### src/rtl/core_boot_pkg.sv
// Shared definitions for the RV32 boot sequencer: FSM states, image magic and error codes.
package core_boot_pkg;

    typedef enum logic [2:0] {
        ST_WAIT_MAGIC,
        ST_WAIT_LEN,
        ST_LOAD,
        ST_CHECK,
        ST_RELEASE,
        ST_START,
        ST_RUN,
        ST_ERROR
    } boot_state_t;

    localparam logic [31:0] MAGIC_DEFAULT = 32'h52563332;

    localparam logic [1:0] ERR_NONE = 2'b00;
    localparam logic [1:0] ERR_LEN  = 2'b01;
    localparam logic [1:0] ERR_SUM  = 2'b10;

    // States in which the sequencer is consuming the image stream.
    function automatic logic accepts_stream(input boot_state_t s);
        return (s == ST_WAIT_MAGIC) || (s == ST_WAIT_LEN) ||
               (s == ST_LOAD)       || (s == ST_CHECK);
    endfunction

endpackage

### src/rtl/core_boot_ctrl.sv
// Boot sequencer: receives an image stream, writes it to instruction memory,
// verifies its checksum, then releases the core from reset and pulses start.
module core_boot_ctrl
    import core_boot_pkg::*;
#(
    parameter int          IMEM_AW = 10,
    parameter logic [31:0] MAGIC   = MAGIC_DEFAULT
) (
    input  logic               clk,
    input  logic               rst,
    input  logic               s_valid,
    input  logic [31:0]        s_data,
    output logic               s_ready,
    input  logic               reload,
    output logic               imem_we,
    output logic [IMEM_AW-1:0] imem_waddr,
    output logic [31:0]        imem_wdata,
    output logic               core_rstn,
    output logic               core_start,
    output logic               busy,
    output logic               done,
    output logic [1:0]         err
);

    localparam logic [31:0] DEPTH = 32'(2 ** IMEM_AW);

    boot_state_t        state;
    logic [IMEM_AW-1:0] addr;
    logic [IMEM_AW:0]   remaining;
    logic [31:0]        sum;
    logic               xfer;

    assign s_ready = !rst && !reload && accepts_stream(state);
    assign busy    = !rst && accepts_stream(state);
    assign xfer    = s_valid && s_ready;

    always_ff @(posedge clk) begin
        if (rst) begin
            state      <= ST_WAIT_MAGIC;
            imem_we    <= 1'b0;
            imem_waddr <= '0;
            imem_wdata <= '0;
            core_rstn  <= 1'b0;
            core_start <= 1'b0;
            done       <= 1'b0;
            err        <= ERR_NONE;
            addr       <= '0;
            remaining  <= '0;
            sum        <= '0;
        end else begin
            imem_we    <= 1'b0;
            core_start <= 1'b0;
            if (reload) begin
                state     <= ST_WAIT_MAGIC;
                err       <= ERR_NONE;
                done      <= 1'b0;
                core_rstn <= 1'b0;
                addr      <= '0;
                remaining <= '0;
                sum       <= '0;
            end else begin
                case (state)
                    ST_WAIT_MAGIC: begin
                        if (xfer && s_data == MAGIC)
                            state <= ST_WAIT_LEN;
                    end
                    ST_WAIT_LEN: begin
                        if (xfer) begin
                            if (s_data == 32'd0 || s_data > DEPTH) begin
                                state <= ST_ERROR;
                                err   <= ERR_LEN;
                            end else begin
                                remaining <= s_data[IMEM_AW:0];
                                addr      <= '0;
                                sum       <= '0;
                                state     <= ST_LOAD;
                            end
                        end
                    end
                    ST_LOAD: begin
                        if (xfer) begin
                            imem_we    <= 1'b1;
                            imem_waddr <= addr;
                            imem_wdata <= s_data;
                            // Wraps only after the final legal word, when it is no longer used.
                            addr       <= addr + 1'b1;
                            sum        <= sum + s_data;
                            remaining  <= remaining - 1'b1;
                            if (remaining == (IMEM_AW + 1)'(1))
                                state <= ST_CHECK;
                        end
                    end
                    ST_CHECK: begin
                        if (xfer) begin
                            if (s_data == sum) begin
                                state     <= ST_RELEASE;
                                core_rstn <= 1'b1;
                            end else begin
                                state <= ST_ERROR;
                                err   <= ERR_SUM;
                            end
                        end
                    end
                    ST_RELEASE: begin
                        state      <= ST_START;
                        core_start <= 1'b1;
                    end
                    ST_START: begin
                        state <= ST_RUN;
                        done  <= 1'b1;
                    end
                    ST_RUN:   state <= ST_RUN;
                    ST_ERROR: state <= ST_ERROR;
                    default:  state <= ST_WAIT_MAGIC;
                endcase
            end
        end
    end

endmodule

### config.mk
export PLATFORM = asap7
export DESIGN_NAME = core_boot_ctrl
export DESIGN_NICKNAME = d
export VERILOG_FILES = /design/src/rtl/core_boot_pkg.sv /design/src/rtl/core_boot_ctrl.sv
export SDC_FILE = /design/constraint.sdc
export NUM_CORES = 1
export LEC_CHECK = 0
export BUFFER_PORTS_ARGS = -buffer_cell BUFx3_ASAP7_75t_R
export CORE_MARGIN = 1.2
export CORE_UTILIZATION = 35
export CORNER = WC
export DETAILED_ROUTE_END_ITERATION = 16
export GPL_TIMING_DRIVEN = 1
export SLEW_MARGIN = 20
export SYNTH_ARGS = -nofsm -noshare
export SYNTH_HDL_FRONTEND = slang
export SYNTH_SLANG_ARGS = --single-unit
### constraint.sdc
# times in ps, capacitances in fF
create_clock -name clk -period 680 [get_ports clk]
set_clock_uncertainty 20 [all_clocks]
set_input_delay 204 -clock clk [delete_from_list [all_inputs] [get_ports clk]]
set_output_delay 204 -clock clk [all_outputs]
set_load 0.5 [all_outputs]
### asap7_excerpts/config.mk
# From asap7/config.mk (excerpt)
# A value set with ?= is a default, which the design's own settings replace.
export DONT_USE_CELLS          = *x1p*_ASAP7* *xp*_ASAP7*
export DONT_USE_CELLS          += SDF* ICG*
export MIN_ROUTING_LAYER       ?= M2
export MIN_CLK_ROUTING_LAYER   ?= M4
export MAX_ROUTING_LAYER       ?= M7
### asap7_excerpts/tech.lef
# From asap7/lef/asap7_tech_1x_201209.lef (excerpt)
LAYER M2
  TYPE ROUTING ;
  DIRECTION HORIZONTAL ;
  WIDTH 0.018 ;
  PITCH 0.045 0.036 ;
END M2
LAYER M3
  TYPE ROUTING ;
  DIRECTION VERTICAL ;
  PITCH 0.036 ;
  WIDTH 0.018 ;
END M3
LAYER M4
  TYPE ROUTING ;
  DIRECTION HORIZONTAL ;
  PITCH 0.048 ;
  WIDTH 0.024 ;
END M4
LAYER M5
  TYPE ROUTING ;
  DIRECTION VERTICAL ;
  PITCH 0.048 ;
  WIDTH 0.024 ;
END M5
LAYER M6
  TYPE ROUTING ;
  DIRECTION HORIZONTAL ;
  PITCH 0.064 ;
  WIDTH 0.032 ;
END M6
LAYER M7
  TYPE ROUTING ;
  DIRECTION VERTICAL ;
  PITCH 0.064 ;
  WIDTH 0.032 ;
  TYPE ROUTING ;
  DIRECTION VERTICAL ;
END M7
# From asap7/lef/asap7sc7p5t_28_R_1x_220121a.lef (excerpt)
SITE asap7sc7p5t
  CLASS CORE ;
  SIZE 0.054 BY 0.270 ;
END asap7sc7p5t
### asap7_excerpts/setRC.tcl
# From asap7/setRC.tcl (excerpt)
# kohm/um and fF/um, for estimates until the routed wires are extracted.
set_layer_rc -layer M2 -resistance 4.62311E-02 -capacitance 1.84542E-01
set_layer_rc -layer M3 -resistance 3.63251E-02 -capacitance 1.53955E-01
set_layer_rc -layer M4 -resistance 2.03083E-02 -capacitance 1.89434E-01
set_layer_rc -layer M5 -resistance 1.93005E-02 -capacitance 1.71593E-01
set_layer_rc -layer M6 -resistance 1.18619E-02 -capacitance 1.76146E-01
set_layer_rc -layer M7 -resistance 1.25311E-02 -capacitance 1.47030E-01
set_wire_rc -signal -resistance 3.23151E-02 -capacitance 1.73323E-01
set_wire_rc -clock -resistance 5.13971E-02 -capacitance 1.44549E-01
### asap7_excerpts/cells.lib
/* Parts of the Liberty data used for synthesis and timing (excerpt, values as in the source). It
   holds, for a selection of cell families, the type with the most total area after synthesis of the
   first run. It also covers part of the worst setup path after layout of the first run. Some of
   that path's arcs have their delay table, in full. Where several tables fit an arc's edges, the
   slowest sets its delay; tables that set no delay on this path are left out. All files have the
   units and conditions of the first. Everything else is left out. */
/* asap7/lib/NLDM/asap7sc7p5t_OA_RVT_SS_nldm_211120.lib.gz */
library (asap7sc7p5t_OA_RVT_SS_nldm_211120) {
  delay_model : table_lookup;
  capacitive_load_unit (1,ff);
  leakage_power_unit : "1pW";
  time_unit : "1ps";
  voltage_unit : "1V";
  input_threshold_pct_fall : 50;
  input_threshold_pct_rise : 50;
  nom_temperature : 100;
  nom_voltage : 0.63;
  output_threshold_pct_fall : 50;
  output_threshold_pct_rise : 50;
  slew_lower_threshold_pct_fall : 10;
  slew_lower_threshold_pct_rise : 10;
  slew_upper_threshold_pct_fall : 90;
  slew_upper_threshold_pct_rise : 90;
  operating_conditions (PVT_0P63V_100C) {
    process : 1;
    temperature : 100;
    voltage : 0.63;
  }
  cell (OA211x2_ASAP7_75t_R) {
    area : 0.11664;
    leakage_power () {
      value : 2244.72;
    }
    pin (Y) {
      direction : output;
      function : "(A1 * B * C) + (A2 * B * C)";
    }
    pin (A1) {
      direction : input;
      capacitance : 0.452518;
    }
    pin (A2) {
      direction : input;
      capacitance : 0.481403;
    }
    pin (B) {
      direction : input;
      capacitance : 0.364942;
    }
    pin (C) {
      direction : input;
      capacitance : 0.375156;
    }
  }
}
/* asap7/lib/NLDM/asap7sc7p5t_SEQ_RVT_SS_nldm_220123.lib */
library (asap7sc7p5t_SEQ_RVT_SS_nldm_220123) {
  cell (DFFHQNx1_ASAP7_75t_R) {
    area : 0.2916;
    leakage_power () {
      value : 3148.24;
    }
    pin (QN) {
      direction : output;
      function : "IQN";
    }
    pin (CLK) {
      direction : input;
      capacitance : 0.446638;
    }
    pin (D) {
      direction : input;
      capacitance : 0.524726;
    }
    ff (IQN,IQNN) {
      clocked_on : "CLK";
      next_state : "!D";
    }
  }
}
/* asap7/lib/NLDM/asap7sc7p5t_SIMPLE_RVT_SS_nldm_211120.lib.gz */
library (asap7sc7p5t_SIMPLE_RVT_SS_nldm_211120) {
  lu_table_template (delay_template_7x7_x1) {
    variable_1 : input_net_transition;
    variable_2 : total_output_net_capacitance;
  }
  cell (FAx1_ASAP7_75t_R) {
    area : 0.20412;
    pin (CON) {
      direction : output;
      function : "(!A * !B) + (!A * !CI) + (!B * !CI)";
      timing () {
        related_pin : "A";
        timing_sense : negative_unate;
        timing_type : combinational;
        when : "(B * !CI)";
        cell_rise (delay_template_7x7_x1) {
          index_1 ("5, 10, 20, 40, 80, 160, 320");
          index_2 ("0.72, 1.44, 2.88, 5.76, 11.52, 23.04, 46.08");
          values ( \
            "29.0241, 38.3092, 56.7234, 93.4725, 166.818, 313.562, 606.807", \
            "30.7195, 40.033, 58.4913, 95.2504, 168.645, 315.306, 608.614", \
            "33.7142, 43.0608, 61.5018, 98.3087, 171.677, 318.458, 611.709", \
            "39.079, 48.4331, 66.912, 103.844, 177.12, 324.025, 617.156", \
            "47.6236, 58.2134, 76.9803, 113.927, 187.63, 334.404, 627.569", \
            "59.114, 72.0903, 94.8729, 134.314, 207.526, 354.485, 648.11", \
            "73.7275, 90.3847, 118.965, 167.089, 247.892, 393.568, 686.78" \
          );
        }
      }
    }
    pin (SN) {
      direction : output;
      function : "(A * B * !CI) + (A * !B * CI) + (!A * B * CI) + (!A * !B * !CI)";
    }
    pin (A) {
      direction : input;
      capacitance : 1.68142;
    }
    pin (B) {
      direction : input;
      capacitance : 1.83977;
    }
    pin (CI) {
      direction : input;
      capacitance : 1.3961;
    }
  }
  cell (XNOR2x2_ASAP7_75t_R) {
    area : 0.16038;
    leakage_power () {
      value : 3279.96;
    }
    pin (Y) {
      direction : output;
      function : "(A * B) + (!A * !B)";
    }
    pin (A) {
      direction : input;
      capacitance : 0.902191;
    }
    pin (B) {
      direction : input;
      capacitance : 0.858791;
    }
  }
  cell (XOR2x2_ASAP7_75t_R) {
    area : 0.16038;
    pin (Y) {
      direction : output;
      function : "(A * !B) + (!A * B)";
      timing () {
        related_pin : "B";
        timing_sense : negative_unate;
        timing_type : combinational;
        when : "A";
        cell_rise (delay_template_7x7_x1) {
          index_1 ("5, 10, 20, 40, 80, 160, 320");
          index_2 ("1.44, 2.88, 5.76, 11.52, 23.04, 46.08, 92.16");
          values ( \
            "48.0497, 54.0224, 64.3337, 83.3886, 120.534, 194.388, 341.919", \
            "49.7618, 55.7399, 66.0487, 85.1053, 122.241, 196.098, 343.629", \
            "53.2917, 59.2748, 69.5745, 88.6406, 125.774, 199.636, 347.158", \
            "59.9333, 65.8999, 76.2168, 95.2754, 132.416, 206.286, 353.81", \
            "69.838, 75.7896, 86.1243, 105.15, 142.285, 216.159, 363.678", \
            "83.8464, 89.8655, 100.182, 119.226, 156.364, 230.307, 377.755", \
            "102.934, 108.948, 119.326, 138.453, 175.631, 249.431, 397.015" \
          );
        }
      }
    }
    pin (A) {
      direction : input;
      capacitance : 0.847255;
    }
    pin (B) {
      direction : input;
      capacitance : 0.901156;
    }
  }
}
Cells and area after synthesis of the first run, for the excerpt's cell types --
Cells by type:
- DFFHQNx1 | number 104, area 30.326 um^2
- XNOR2x2 | number 48, area 7.698 um^2
- OA211x2 | number 60, area 6.998 um^2
- XOR2x2 | number 14, area 2.245 um^2
- FAx1 | number 1, area 0.204 um^2
- other types (35) | number 678, area 60.055 um^2
- all cells | number 905, area 107.528 um^2

Slew, load and delay along the final worst setup path of the first run --
With extracted wires. A load is pins plus wire; the timer also models wire resistance, so a delay can differ from the table's value at that load.
Start of the path: kind input port to flip-flop, arrival at the input port 204.0 ps
Arcs:
- BUFx3 | arc A to Y, edge in and out fall to fall, wire delay to the input 0.0 ps, input transition 0.1 ps, fanout 3, load capacitance 1.89 fF, arc delay 24.2 ps
- AND2x2 | arc A to Y, edge in and out fall to fall, wire delay to the input 0.2 ps, input transition 14.1 ps, fanout 1, load capacitance 1.75 fF, arc delay 33.8 ps
- FAx1 | arc A to CON, edge in and out fall to rise, wire delay to the input 0.1 ps, input transition 17.0 ps, fanout 2, load capacitance 1.22 fF, arc delay 39.2 ps
- INVx1 | arc A to Y, edge in and out rise to fall, wire delay to the input 0.0 ps, input transition 69.4 ps, fanout 1, load capacitance 0.71 fF, arc delay 22.5 ps
- MAJx2 | arc A to Y, edge in and out fall to fall, wire delay to the input 0.1 ps, input transition 23.3 ps, fanout 2, load capacitance 1.49 fF, arc delay 44.4 ps
- AO211x2 | arc A2 to Y, edge in and out fall to fall, wire delay to the input 0.2 ps, input transition 19.6 ps, fanout 3, load capacitance 1.98 fF, arc delay 41.6 ps
- AND4x1 | arc B to Y, edge in and out fall to fall, wire delay to the input 0.2 ps, input transition 19.8 ps, fanout 2, load capacitance 1.30 fF, arc delay 30.2 ps
- OA21x2 | arc A2 to Y, edge in and out fall to fall, wire delay to the input 0.1 ps, input transition 18.6 ps, fanout 2, load capacitance 1.39 fF, arc delay 39.6 ps
- AO21x1 | arc A1 to Y, edge in and out fall to fall, wire delay to the input 0.2 ps, input transition 17.5 ps, fanout 3, load capacitance 2.25 fF, arc delay 42.2 ps
- AO21x1 | arc A2 to Y, edge in and out fall to fall, wire delay to the input 0.2 ps, input transition 30.7 ps, fanout 1, load capacitance 1.20 fF, arc delay 38.8 ps
- XOR2x2 | arc B to Y, edge in and out fall to rise, wire delay to the input 0.1 ps, input transition 20.0 ps, fanout 2, load capacitance 1.80 fF, arc delay 54.7 ps
- AND3x1 | arc C to Y, edge in and out rise to rise, wire delay to the input 0.1 ps, input transition 22.6 ps, fanout 1, load capacitance 0.83 fF, arc delay 38.9 ps
- OA31x2 | arc A1 to Y, edge in and out rise to rise, wire delay to the input 0.0 ps, input transition 24.1 ps, fanout 1, load capacitance 0.61 fF, arc delay 41.8 ps
End of the path: data arrival time 697.5 ps, data required time 742.2 ps, slack 44.6 ps

==> run metrics, run 1 <==
cells resized by post-CTS repair=0; row count=64; total core area=301.4 um^2; H-tree Lvls=3; minimum clock period after layout=635.4 ps; # diodes=0; routed length per instance=~2.3 um; cell type with the highest occurrence count on the critical path=AO21x1_ASAP7_75t_R; cell types occupying the most area after synthesis=DFFHQNx1_ASAP7_75t_R 28%, XNOR2x2_ASAP7_75t_R 7.2%, OA211x2_ASAP7_75t_R 6.5%, BUFx2_ASAP7_75t_R 6.1%, AND2x2_ASAP7_75t_R 5.3%; relative max-transition margin=27.15%; Worst setup SP type=input pin; drt first-iter violations=218; number of routed nets with antenna violations=0; synthesis-to-layout area growth=15.29%; initial core utilization=35.68%; post-route setup TNS=0 ps; Post-Route WL=2738 um; gate count of the mapped netlist=905; DR WL M4=213 um; switching power share of the total=29.23%; result of the run=finished clean; Synth Net Count=942; IR Drop Worst-Case VDD=0.8132 mV; number of I/O pins=86; TritonCTS buffer count=9; post-detailed-placement half-perimeter wirelength=~2100 um; total of warnings raised by yosys=1; Clk Latency, worst-skew pair=106 ps; critical hold path startpoint=core_rstn$_SDFFE_PP0P_; fraction of post-synthesis cell area in the top cell type by area=~28%; via count=8661; actual slew at the worst max-slew pin=233.1 ps; overflow left after global routing=0; overall fraction of global-route tracks in use=under 10%; leakage component of the power=1804 nW; launch instance of the worst register-to-register path=sum[1]$_SDFFE_PP0P_; DRC Markers=0; Placement Setup Slack=-64.71 ps; cell breakdown of the critical path=BUFx3, AND2x2, FAx1, INVx1, MAJx2, AO211x2, AND4x1, OA21x2, AO21x1, AO21x1, XOR2x2, AND3x1, OA31x2; Fin Hold WS=59.30 ps; Setup crit end kind=flip-flop; arrival time of data at the critical path endpoint=698 ps; fraction of synthesis flops using an asynchronous set or reset pin=0%; die outline height=19.93 um; part of the power in the clock network=30.9%; final hold vios=0; TritonCTS clock tree=built; global-route wire length before repair=between 4000 and 5000 um; power density of the placed cells=2185 nW/um^2; sinks on the clock net=approximately 100; Netlist Area Pre-Place=107.5 um^2; register area share after synthesis=28.20%; Detailed Routing Iterations Pass 1=4; reported max-cap violation count=0; FF+latch count, synth=104; Max Buffers Root-to-Sink=2; Design Power=270.9 uW; synthesized area per cell=between 0.1 and 0.15 um^2; total M3 wirelength after detailed routing=1358 um; Die Outline Area=approximately 400 um^2; wire length the detailed router placed on M2=1099 um; hold-fix buffer count after cts=0; Critical Path Slowest Stage Cell=XOR2x2_ASAP7_75t_R; number of endpoints failing setup at the final stage=0; vias per cell=7.403; required time reported for the critical path endpoint=742 ps; gp weighted congestion=between 0.5 and 0.6; unrepaired setup endpoints after global routing=false; post-CTS setup repair buffer count=0; Setup CP Type=in2reg; power dissipated by switching net loads=79.18 uW; maximum number of pins on one net before global-route repair=63; via count of the first global-routing pass=7555; Int Power=189.9 uW; largest area contributor in the netlist=DFFHQNx1_ASAP7_75t_R; Total Nets Final=1074; part of the cycle the worst path needs=between 90% and 100%; final number of max-transition violations=0; share of total power in combinational logic=16.4%; worst stage delay on the critical path=55 ps; type of the tightest min-delay check=reg2reg; largest fanout on the critical path=3; count of different cell masters after synthesis=40; share of power burned in registers=between 50% and 60%; cell chosen for the clock root=BUFx4_ASAP7_75t_R; number of port buffers=85; startpoint of the worst setup timing path=s_data[0]; die outline width=roughly 20 um; share of cells above drive strength 1=49.14%; Worst Setup Slack, final=44.63 ps; fillers=1545; clk slew on worst S/H paths=55 ps; maximum operating frequency=1574 MHz; top_reg_cell synth=DFFHQNx1_ASAP7_75t_R
==> cell usage after synthesis, types with 12 or more instances <==
| cell | instances |
|---|---|
| DFFHQNx1_ASAP7_75t_R | 104 |
| INVx1_ASAP7_75t_R | 103 |
| BUFx2_ASAP7_75t_R | 90 |
| AND2x2_ASAP7_75t_R | 65 |
| OA211x2_ASAP7_75t_R | 60 |
| AO21x1_ASAP7_75t_R | 55 |
| AND3x1_ASAP7_75t_R | 52 |
| OR3x1_ASAP7_75t_R | 52 |
| OA21x2_ASAP7_75t_R | 50 |
| XNOR2x2_ASAP7_75t_R | 48 |
| NAND2x1_ASAP7_75t_R | 29 |
| OAI21x1_ASAP7_75t_R | 20 |
| NOR2x1_ASAP7_75t_R | 17 |
| OR2x2_ASAP7_75t_R | 16 |
| MAJx2_ASAP7_75t_R | 15 |
| AOI21x1_ASAP7_75t_R | 14 |
| OR4x1_ASAP7_75t_R | 14 |
| XOR2x2_ASAP7_75t_R | 14 |
| AO221x1_ASAP7_75t_R | 13 |
| AND4x1_ASAP7_75t_R | 12 |
==> final cells by class <==
type | instances | area, um^2 | share of cell area (%)
clock buffers | 10 | 0.9914 | 0.7997
multi-input cells | 601 | 65.42 | 52.77
inverters | 103 | 4.534 | 3.658
clock inverters | 6 | 1.094 | 0.8820
flip-flops and latches | 104 | 30.33 | 24.46
repair buffers | 218 | 17.88 | 14.42
well taps | 128 | 3.732 | 3.011
==> layer usage <==
metal  GRT usage (%)  vias to the layer above  share of wire [%]
M1                 -                     3375                  -
M2             18.68                     4790                 40
M3             17.38                      427                 50
M4             1.805                       67                7.8
M5             1.789                        2                2.4
M6                 0                        0                  0
M7                 0                        -                  0
==> placed cells by master, fill, tap and decap left out, types with 11 or more instances in the layout <==
cell                  instances
OAI21x1_ASAP7_75t_R          20
AOI21x1_ASAP7_75t_R          14
OA211x2_ASAP7_75t_R          60
AO22x1_ASAP7_75t_R           11
AO21x1_ASAP7_75t_R           54
NAND2x1_ASAP7_75t_R          29
INVx1_ASAP7_75t_R           102
AND2x2_ASAP7_75t_R           65
NOR2x1_ASAP7_75t_R           17
BUFx2_ASAP7_75t_R           115
AND3x1_ASAP7_75t_R           52
OA21x2_ASAP7_75t_R           50
AO221x1_ASAP7_75t_R          13
BUFx3_ASAP7_75t_R            96
OR2x2_ASAP7_75t_R            16
DFFHQNx1_ASAP7_75t_R        104
OR3x1_ASAP7_75t_R            52
AND4x1_ASAP7_75t_R           12
XNOR2x2_ASAP7_75t_R          48
AO32x1_ASAP7_75t_R           11
MAJx2_ASAP7_75t_R            15
OR4x1_ASAP7_75t_R            14
XOR2x2_ASAP7_75t_R           14
==> sequential cells by signal, indices dropped and copies added (netlist names) <==
name	flops
core_rstn	1
state	3
err	2
sum	32
done	1
addr	10
imem_wdata	32
imem_waddr	10
imem_we	1
remaining	11
core_start	1
==> per-stage QoR <==
step           std cells  util (%)  area [um^2]
4_1_cts             1170     41.13        124.0
3_3_place_gp        1154     40.44        121.9
6_report            1170     41.13        124.0
2_1_floorplan        905         -        108.4
5_1_grt             1170     41.13        124.0
3_5_place_dp        1154     40.44        121.9
==> final timing paths <==
| path | to | slack [ps] | depth (start not counted) |
|---|---|---|---|
| worst max-delay path | sum[24]$_SDFFE_PP0P_ | 45 | 13 |
| worst min-delay path | core_rstn$_SDFFE_PP0P_ | 59 | 1 |
| worst max register to register | sum[24]$_SDFFE_PP0P_ | 48 | 12 |
| worst min register to register | core_rstn$_SDFFE_PP0P_ | 59 | 1 |
==> cell families after synthesis <==
kind of cell    after synthesis  synth area share [%]
simple gates                271                 22.85
buf+inv                     200                 10.97
xor+xnor                     63                 9.410
fa+ha+maj                    16                 2.020
compound gates              251                 26.55
flops                       104                 28.20
==> critical path, delay by kind of cell <==
kind            cells  cell delay [ps]
buf+inv             2               47
simple gates        3              103
fa+ha+maj           2               84
xor+xnor            1               55
compound gates      5              204
==> power by group through the flow <==
stage	registers, mW	clock network (mW)	logic, mW
final	0.143	0.0837	0.0443
after global routing	0.143	0.0887	0.0463
after global placement	0.149	0	0.0442
after detailed placement	0.149	0	0.0442
after CTS	0.143	0.0845	0.0443
after floorplan	0.149	0	0.0288
No activity file was read; power rests on OpenSTA's default activity.
==> inputs of run 2 (changes only) <==
--- a/config.mk
+++ b/config.mk
@@ -5,6 +5,7 @@
 export SDC_FILE = /design/constraint.sdc
 export NUM_CORES = 1
 export LEC_CHECK = 0
+export ABC_AREA = 1
 export BUFFER_PORTS_ARGS = -buffer_cell BUFx3_ASAP7_75t_R
 export CORE_MARGIN = 1.2
 export CORE_UTILIZATION = 35
==> run 2 against run 1 <==
- sequential power barely moved
- power rose by 1.1%
- synthesized cell count rose by 26%
- combinational power fell by 11%
- maximum frequency rose by 13%
==> run metrics, run 2 <==
gate count of the mapped netlist=1144 (+26%); total of warnings raised by yosys=1 (unchanged); reported max-cap violation count=0 (unchanged); total core area=362.3 um^2 (+20%); fin util=38.73% (-2.4 points); clk slew on worst S/H paths=45 ps (-11 ps); most common cell after layout, fill and taps aside=INVx1_ASAP7_75t_R; initial core utilization=35.70% (about the same); Post-Route WL=3119 um (+14%); result of the run=finished clean; routed length per instance=2.305 um (-1.5%); count of different cell masters after synthesis=30 (-25%); post-detailed-placement half-perimeter wirelength=2431 um (+15%); synthesized area per cell=0.1131 um^2 (-4.8%); Setup crit end kind=flip-flop; part of the cycle the worst path needs=82.78% (-11 points); post-CTS setup repair buffer count=0 (unchanged); global-route wire length before repair=4761 um (+16%); Placement Setup Slack=23.51 ps (+88.22 ps); vias per cell=7.106 (-4.0%); cells resized by post-CTS repair=0 (unchanged); synthesis-to-layout area growth=8.500%; Synth Net Count=1181 (+25%); row count=70 (+9.4%); Clk Latency, worst-skew pair=103 ps (-3 ps); IR Drop Worst-Case VDD=1.140 mV (+40%); leading cell type by number of instances after synthesis=INVx1_ASAP7_75t_R; final hold vios=0 (unchanged); largest registers=imem_wdata x32, sum x32, remaining x11; via count of the first global-routing pass=8730 (+16%); Post-Place Cell Area=138.3 um^2 (+13%); DRC Markers=0 (unchanged); fraction of post-synthesis cell area in the top cell type by area=23.45% (-4.8 points); # diodes=0 (unchanged); Detailed Routing Iterations Pass 1=5 (+1); die outline height=21.62 um (+8.5%); largest fanout on the critical path=40 (+37); cell types occupying the most area after synthesis=DFFHQNx1_ASAP7_75t_R 23%, AOI21x1_ASAP7_75t_R 13%, OAI21x1_ASAP7_75t_R 10%, NAND2x1_ASAP7_75t_R 8.9%, NOR2x1_ASAP7_75t_R 7.7%; gp weighted congestion=0.5659 (-2.2%); maximum operating frequency=1777 MHz (+13%); most numerous cell types in the synthesized netlist=187 x INVx1_ASAP7_75t_R, 148 x AOI21x1_ASAP7_75t_R, 131 x NAND2x1_ASAP7_75t_R; Worst Setup Slack, final=117.1 ps (+72.50 ps); minimum clock period after layout=562.9 ps (-72.50 ps); top_reg_cell synth=DFFHQNx1_ASAP7_75t_R; cell chosen for the clock root=BUFx4_ASAP7_75t_R; largest area contributor in the netlist=DFFHQNx1_ASAP7_75t_R; top library cells by usage in the layout, fill and taps aside=186 x INVx1_ASAP7_75t_R, 148 x AOI21x1_ASAP7_75t_R, 131 x NAND2x1_ASAP7_75t_R, 114 x OAI21x1_ASAP7_75t_R, 114 x NOR2x1_ASAP7_75t_R; drt first-iter violations=146 (-33%); via count=9615 (+11%); Total Nets Final=1245 (+16%); TritonCTS clock tree=built; die outline width=21.62 um (+8.5%); number of I/O pins=86 (unchanged); Netlist Area Pre-Place=129.3 um^2 (+20%); maximum number of pins on one net before global-route repair=57 (-9.5%); fraction of synthesis flops using an asynchronous set or reset pin=0% (unchanged); number of routed nets with antenna violations=0 (unchanged); TritonCTS buffer count=9 (unchanged); overflow left after global routing=0 (unchanged); sinks on the clock net=104 (unchanged); Setup CP Type=reg2reg; number of endpoints failing setup at the final stage=0 (unchanged); arrival time of data at the critical path endpoint=616 ps (-81 ps); unrepaired setup endpoints after global routing=false; FF+latch count, synth=104 (unchanged); relative max-transition margin=25.05% (-2.1 points); leakage component of the power=1836 nW (+1.8%); H-tree Lvls=3 (unchanged); fillers=1906 (+23%); final number of max-transition violations=0 (unchanged); register area share after synthesis=23.45% (-4.8 points); final cell area excluding filler cells=140.3 um^2 (+13%); actual slew at the worst max-slew pin=239.8 ps (+6.716 ps); overall fraction of global-route tracks in use=8.168% (-0.070 points); power density of the placed cells=1951 nW/um^2 (-11%); hold-fix buffer count after cts=0 (unchanged); required time reported for the critical path endpoint=733 ps (-9 ps); Max Buffers Root-to-Sink=2 (unchanged); Die Outline Area=467.6 um^2 (+18%); number of port buffers=85 (unchanged); post-route setup TNS=0 ps (unchanged); Worst setup SP type=flip-flop; type of the tightest min-delay check=reg2reg; share of cells above drive strength 1=26.63% (-23 points)
## run 2: final timing paths
path,from,endpoint,slack [ps],cells past startpoint
setup / recovery,state[2]$_SDFFE_PP0P_,addr[1]$_SDFFE_PP0P_,117,8
hold / removal,err[0]$_SDFFE_PP0P_,err[0]$_SDFFE_PP0P_,74,3
setup reg to reg,state[2]$_SDFFE_PP0P_,addr[1]$_SDFFE_PP0P_,117,8
hold reg to reg,err[0]$_SDFFE_PP0P_,err[0]$_SDFFE_PP0P_,74,3
## run 2: cell families after synthesis
group | count (synthesis) | share of synthesized area [%]
compound gates | 380 | 32.86
simple gates | 350 | 25.61
buf+inv | 245 | 9.988
flops | 104 | 23.45
xor+xnor | 64 | 7.936
fa+ha+maj | 1 | 0.1578
## run 2: where the power goes
part | switching, mW | total [mW] | internal (mW) | leakage, nW
Sequential | 0.000000000000118 | 0.142 | 0.141 | 260
Clock | 0.0509 | 0.0928 | 0.0418 | 36.9
Combinational | 0.0240 | 0.0394 | 0.0139 | 1540
Total | 0.0750 | 0.274 | 0.197 | 1840
## run 2: worst max-delay path, cell delays in order (launching register included)
cell and delay [ps]:
DFFHQNx1_ASAP7_75t_R 116, INVx2_ASAP7_75t_R 51, NOR2x2_ASAP7_75t_R 35, NAND2x2_ASAP7_75t_R 33, INVx2_ASAP7_75t_R 36, NAND2x2_ASAP7_75t_R 47
BUFx5_ASAP7_75t_R 98, OAI21x1_ASAP7_75t_R 36, AOI21x1_ASAP7_75t_R 22
## run 2: cell type report
class / instances / area (um^2) / share of cell area, %
clock buffers: 14 / 1.866 / 1.330
clock inverters: 2 / 0.1895 / 0.1351
inverters: 193 / 8.558 / 6.099
multi-input cells: 795 / 86.09 / 61.35
repair buffers: 105 / 9.215 / 6.566
well taps: 140 / 4.082 / 2.909
flip-flops and latches: 104 / 30.33 / 21.61
## run 2: routing by layer
layer	wire length, um	GRT usage (%)	up-vias
M1	-	-	3800
M2	1228	18.76	5323
M3	1616	17.52	420
M4	202	1.483	72
M5	73	1.480	0
M6	0	0	0
M7	0	0	-
## run 2: through the flow
step                std cells  hold WS, ps  total power [mW]
global route             1353        82.37            0.2811
finish                   1353        74.42            0.2737
CTS                      1353        76.67            0.2759
floorplan                1144        71.65            0.1781
global placement         1337        74.72            0.1872
detailed placement       1337        76.63            0.1873
==> inputs of run 3 (changes only) <==
--- a/config.mk
+++ b/config.mk
@@ -5,7 +5,7 @@
 export SDC_FILE = /design/constraint.sdc
 export NUM_CORES = 1
 export LEC_CHECK = 0
-export ABC_AREA = 1
+export ABC_AREA = 0
 export BUFFER_PORTS_ARGS = -buffer_cell BUFx3_ASAP7_75t_R
 export CORE_MARGIN = 1.2
 export CORE_UTILIZATION = 35
==> constraint.sdc (replaced) <==
# times in ps, capacitances in fF
create_clock -name clk -period 484 [get_ports clk]
set_clock_uncertainty 20 [all_clocks]
set_input_delay 145.2 -clock clk [delete_from_list [all_inputs] [get_ports clk]]
set_output_delay 145.2 -clock clk [all_outputs]
set_load 0.5 [all_outputs]
==> run 3 against run 2 <==
- largest power group unchanged
- worst setup slack worse by 260 ps
- core utilization is 6.6 points higher
- the flow now finishes with violations (setup timing)
- flip-flop and latch count stayed put
==> run metrics, run 3 (synthesis gave the netlist of run 1 again) <==
most common cell after layout, fill and taps aside=BUFx2_ASAP7_75t_R; sinks on the clock net=104 (unchanged); Detailed Routing Iterations Pass 1=4 (-1); hold-fix buffer count after cts=0 (unchanged); synthesis-to-layout area growth=27.15%; largest fanout on the critical path=3 (-93%); clk slew on worst S/H paths=57 ps (+13 ps); post-detailed-placement half-perimeter wirelength=2249 um (-7.5%); die outline width=19.93 um (-7.8%); drt first-iter violations=200 (+37%); number of routed nets with antenna violations=0 (unchanged); die outline height=19.93 um (-7.8%); fin util=45.36% (+6.6 points); Fin Hold WS=60.24 ps (-14.18 ps); power density of the placed cells=2858 nW/um^2 (+47%); H-tree Lvls=3 (unchanged); launch instance of the worst register-to-register path=sum[0]$_SDFFE_PP0P_; top library cells by usage in the layout, fill and taps aside=177 x BUFx2_ASAP7_75t_R, 104 x DFFHQNx1_ASAP7_75t_R, 102 x BUFx3_ASAP7_75t_R, 97 x INVx1_ASAP7_75t_R; total core area=301.4 um^2 (-17%); via count=9257 (-3.7%); leakage component of the power=2162 nW (+18%); routed length per instance=2.280 um (-1.1%); result of the run=complete, but fails checks; # diodes=0 (unchanged); final number of max-transition violations=0 (unchanged); TritonCTS clock tree=built; critical hold path startpoint=core_rstn$_SDFFE_PP0P_; violated checks=setup timing; actual slew at the worst max-slew pin=226.4 ps (-13.41 ps); Clk Latency, worst-skew pair=106 ps (+2 ps); Total Nets Final=1181 (-5.1%); row count=64 (-8.6%); Setup crit end kind=flip-flop; Worst Setup Slack, final=-145.7 ps (-262.8 ps); reported max-cap violation count=0 (unchanged); Placement Setup Slack=-202.6 ps (-226.1 ps); minimum clock period after layout=629.7 ps (+66.81 ps); TritonCTS buffer count=9 (unchanged); part of the cycle the worst path needs=130.1% (+47 points); number of endpoints failing setup at the final stage=56 (+56); Hold Path Depth=1 (-2); vias per cell=7.249 (+2.0%); Setup CP Type=reg2reg; Max Buffers Root-to-Sink=2 (unchanged); overall fraction of global-route tracks in use=8.748% (+0.58 points); Design Power=390.8 uW (+43%); arrival time of data at the critical path endpoint=690 ps (+73 ps); share of cells above drive strength 1=54.74% (+28 points); maximum number of pins on one net before global-route repair=43 (-25%); overflow left after global routing=0 (unchanged); number of port buffers=85 (unchanged); number of I/O pins=86 (unchanged); relative max-transition margin=29.25% (+4.2 points); initial core utilization=35.68% (about the same); global-route wire length before repair=4333 um (-9.0%); required time reported for the critical path endpoint=544 ps (-190 ps); Worst setup SP type=flip-flop; gp weighted congestion=0.6036 (+6.7%); startpoint of the worst setup timing path=sum[0]$_SDFFE_PP0P_; placed cell count=1235 (-7.6%); Die Outline Area=397.1 um^2 (-15%); final instance count without filler cells=1277 (-5.6%); unrepaired setup endpoints after global routing=true; DRC Markers=0 (unchanged); cell chosen for the clock root=BUFx4_ASAP7_75t_R; via count of the first global-routing pass=8124 (-6.9%); Post-Route WL=2911 um (-6.7%); type of the tightest min-delay check=reg2reg; IR Drop Worst-Case VDD=1.325 mV (+16%); maximum operating frequency=1588 MHz (-11%); final hold vios=0 (unchanged); largest registers=imem_wdata x32, sum x32, remaining x11; worst reg-to-reg path cell count=13 (+5)
[run 3: changes by cell type in the layout (fill, tap and decap cells not counted), sizes merged, moves of 58 or more]
| cell | delta |
|---|---|
| OAI21 | -94 |
| OA211 | +58 |
| INV | -88 |
| NOR2 | -102 |
| AOI21 | -134 |
| BUF | +215 |
| NAND2 | -109 |
[run 3: critical path, cell delays in order (launching register included)]
cell and delay, ps:
DFFHQNx1_ASAP7_75t_R 96, INVx2_ASAP7_75t_R 19, AND2x4_ASAP7_75t_R 31, FAx1_ASAP7_75t_R 42
INVx1_ASAP7_75t_R 24, MAJx2_ASAP7_75t_R 45, AO211x2_ASAP7_75t_R 43, AND4x1_ASAP7_75t_R 31
OA21x2_ASAP7_75t_R 41, AO21x1_ASAP7_75t_R 41, AO21x1_ASAP7_75t_R 37, XOR2x2_ASAP7_75t_R 54
AND3x1_ASAP7_75t_R 39, OA31x2_ASAP7_75t_R 41
[run 3: routing by layer]
layer	part of all wire, %	up-vias	wire [um]	global-route usage (%)
M5	2.3	0	68	1.737
M6	0	0	0	0
M4	7.6	81	222	1.646
M1	-	3588	-	-
M7	0	-	0	0
M3	51	512	1472	18.66
M2	39	5076	1147	19.98
[run 3: worst paths after layout]
path / to / slack, ps
worst max-delay path: sum[24]$_SDFFE_PP0P_ / -146
worst min register to register: core_rstn$_SDFFE_PP0P_ / 60
worst max register to register: sum[24]$_SDFFE_PP0P_ / -146
worst min-delay path: core_rstn$_SDFFE_PP0P_ / 60
[run 3: timing repair]
| item | in CTS | in global routing |
|---|---|---|
| endpoints found under the setup margin | 57 | 67 |
| cloned | 2 | 0 |
| pin swaps | 62 | 45 |
| setup buffers | 15 | 13 |
| gates resized for setup | 72 | 36 |
[run 3: power by group]
group          switching [mW]  leakage [nW]  total [mW]  internal, mW
clock                  0.0832          31.0       0.120        0.0371
sequential           0.000479           261       0.200         0.200
combinational          0.0315          1870      0.0702        0.0368
[run 3: metrics by stage]
step / TNS, ps / area [um^2]
4_1_cts: -3569 / 134.2
5_1_grt: -4167 / 136.7
2_1_floorplan: -7250 / 109.3
6_report: -3675 / 136.7
3_5_place_dp: -11621 / 128.3
3_3_place_gp: -11420 / 128.3
[run 3: layout make-up]
type	count	area, um^2
timing repair buffer	325	29.73
clock inverter	7	1.443
clock buffer	9	0.9185
fill	1527	164.7
tap	128	3.732
multi-input combinational	601	65.96
inverter	103	4.607
sequential	104	30.33
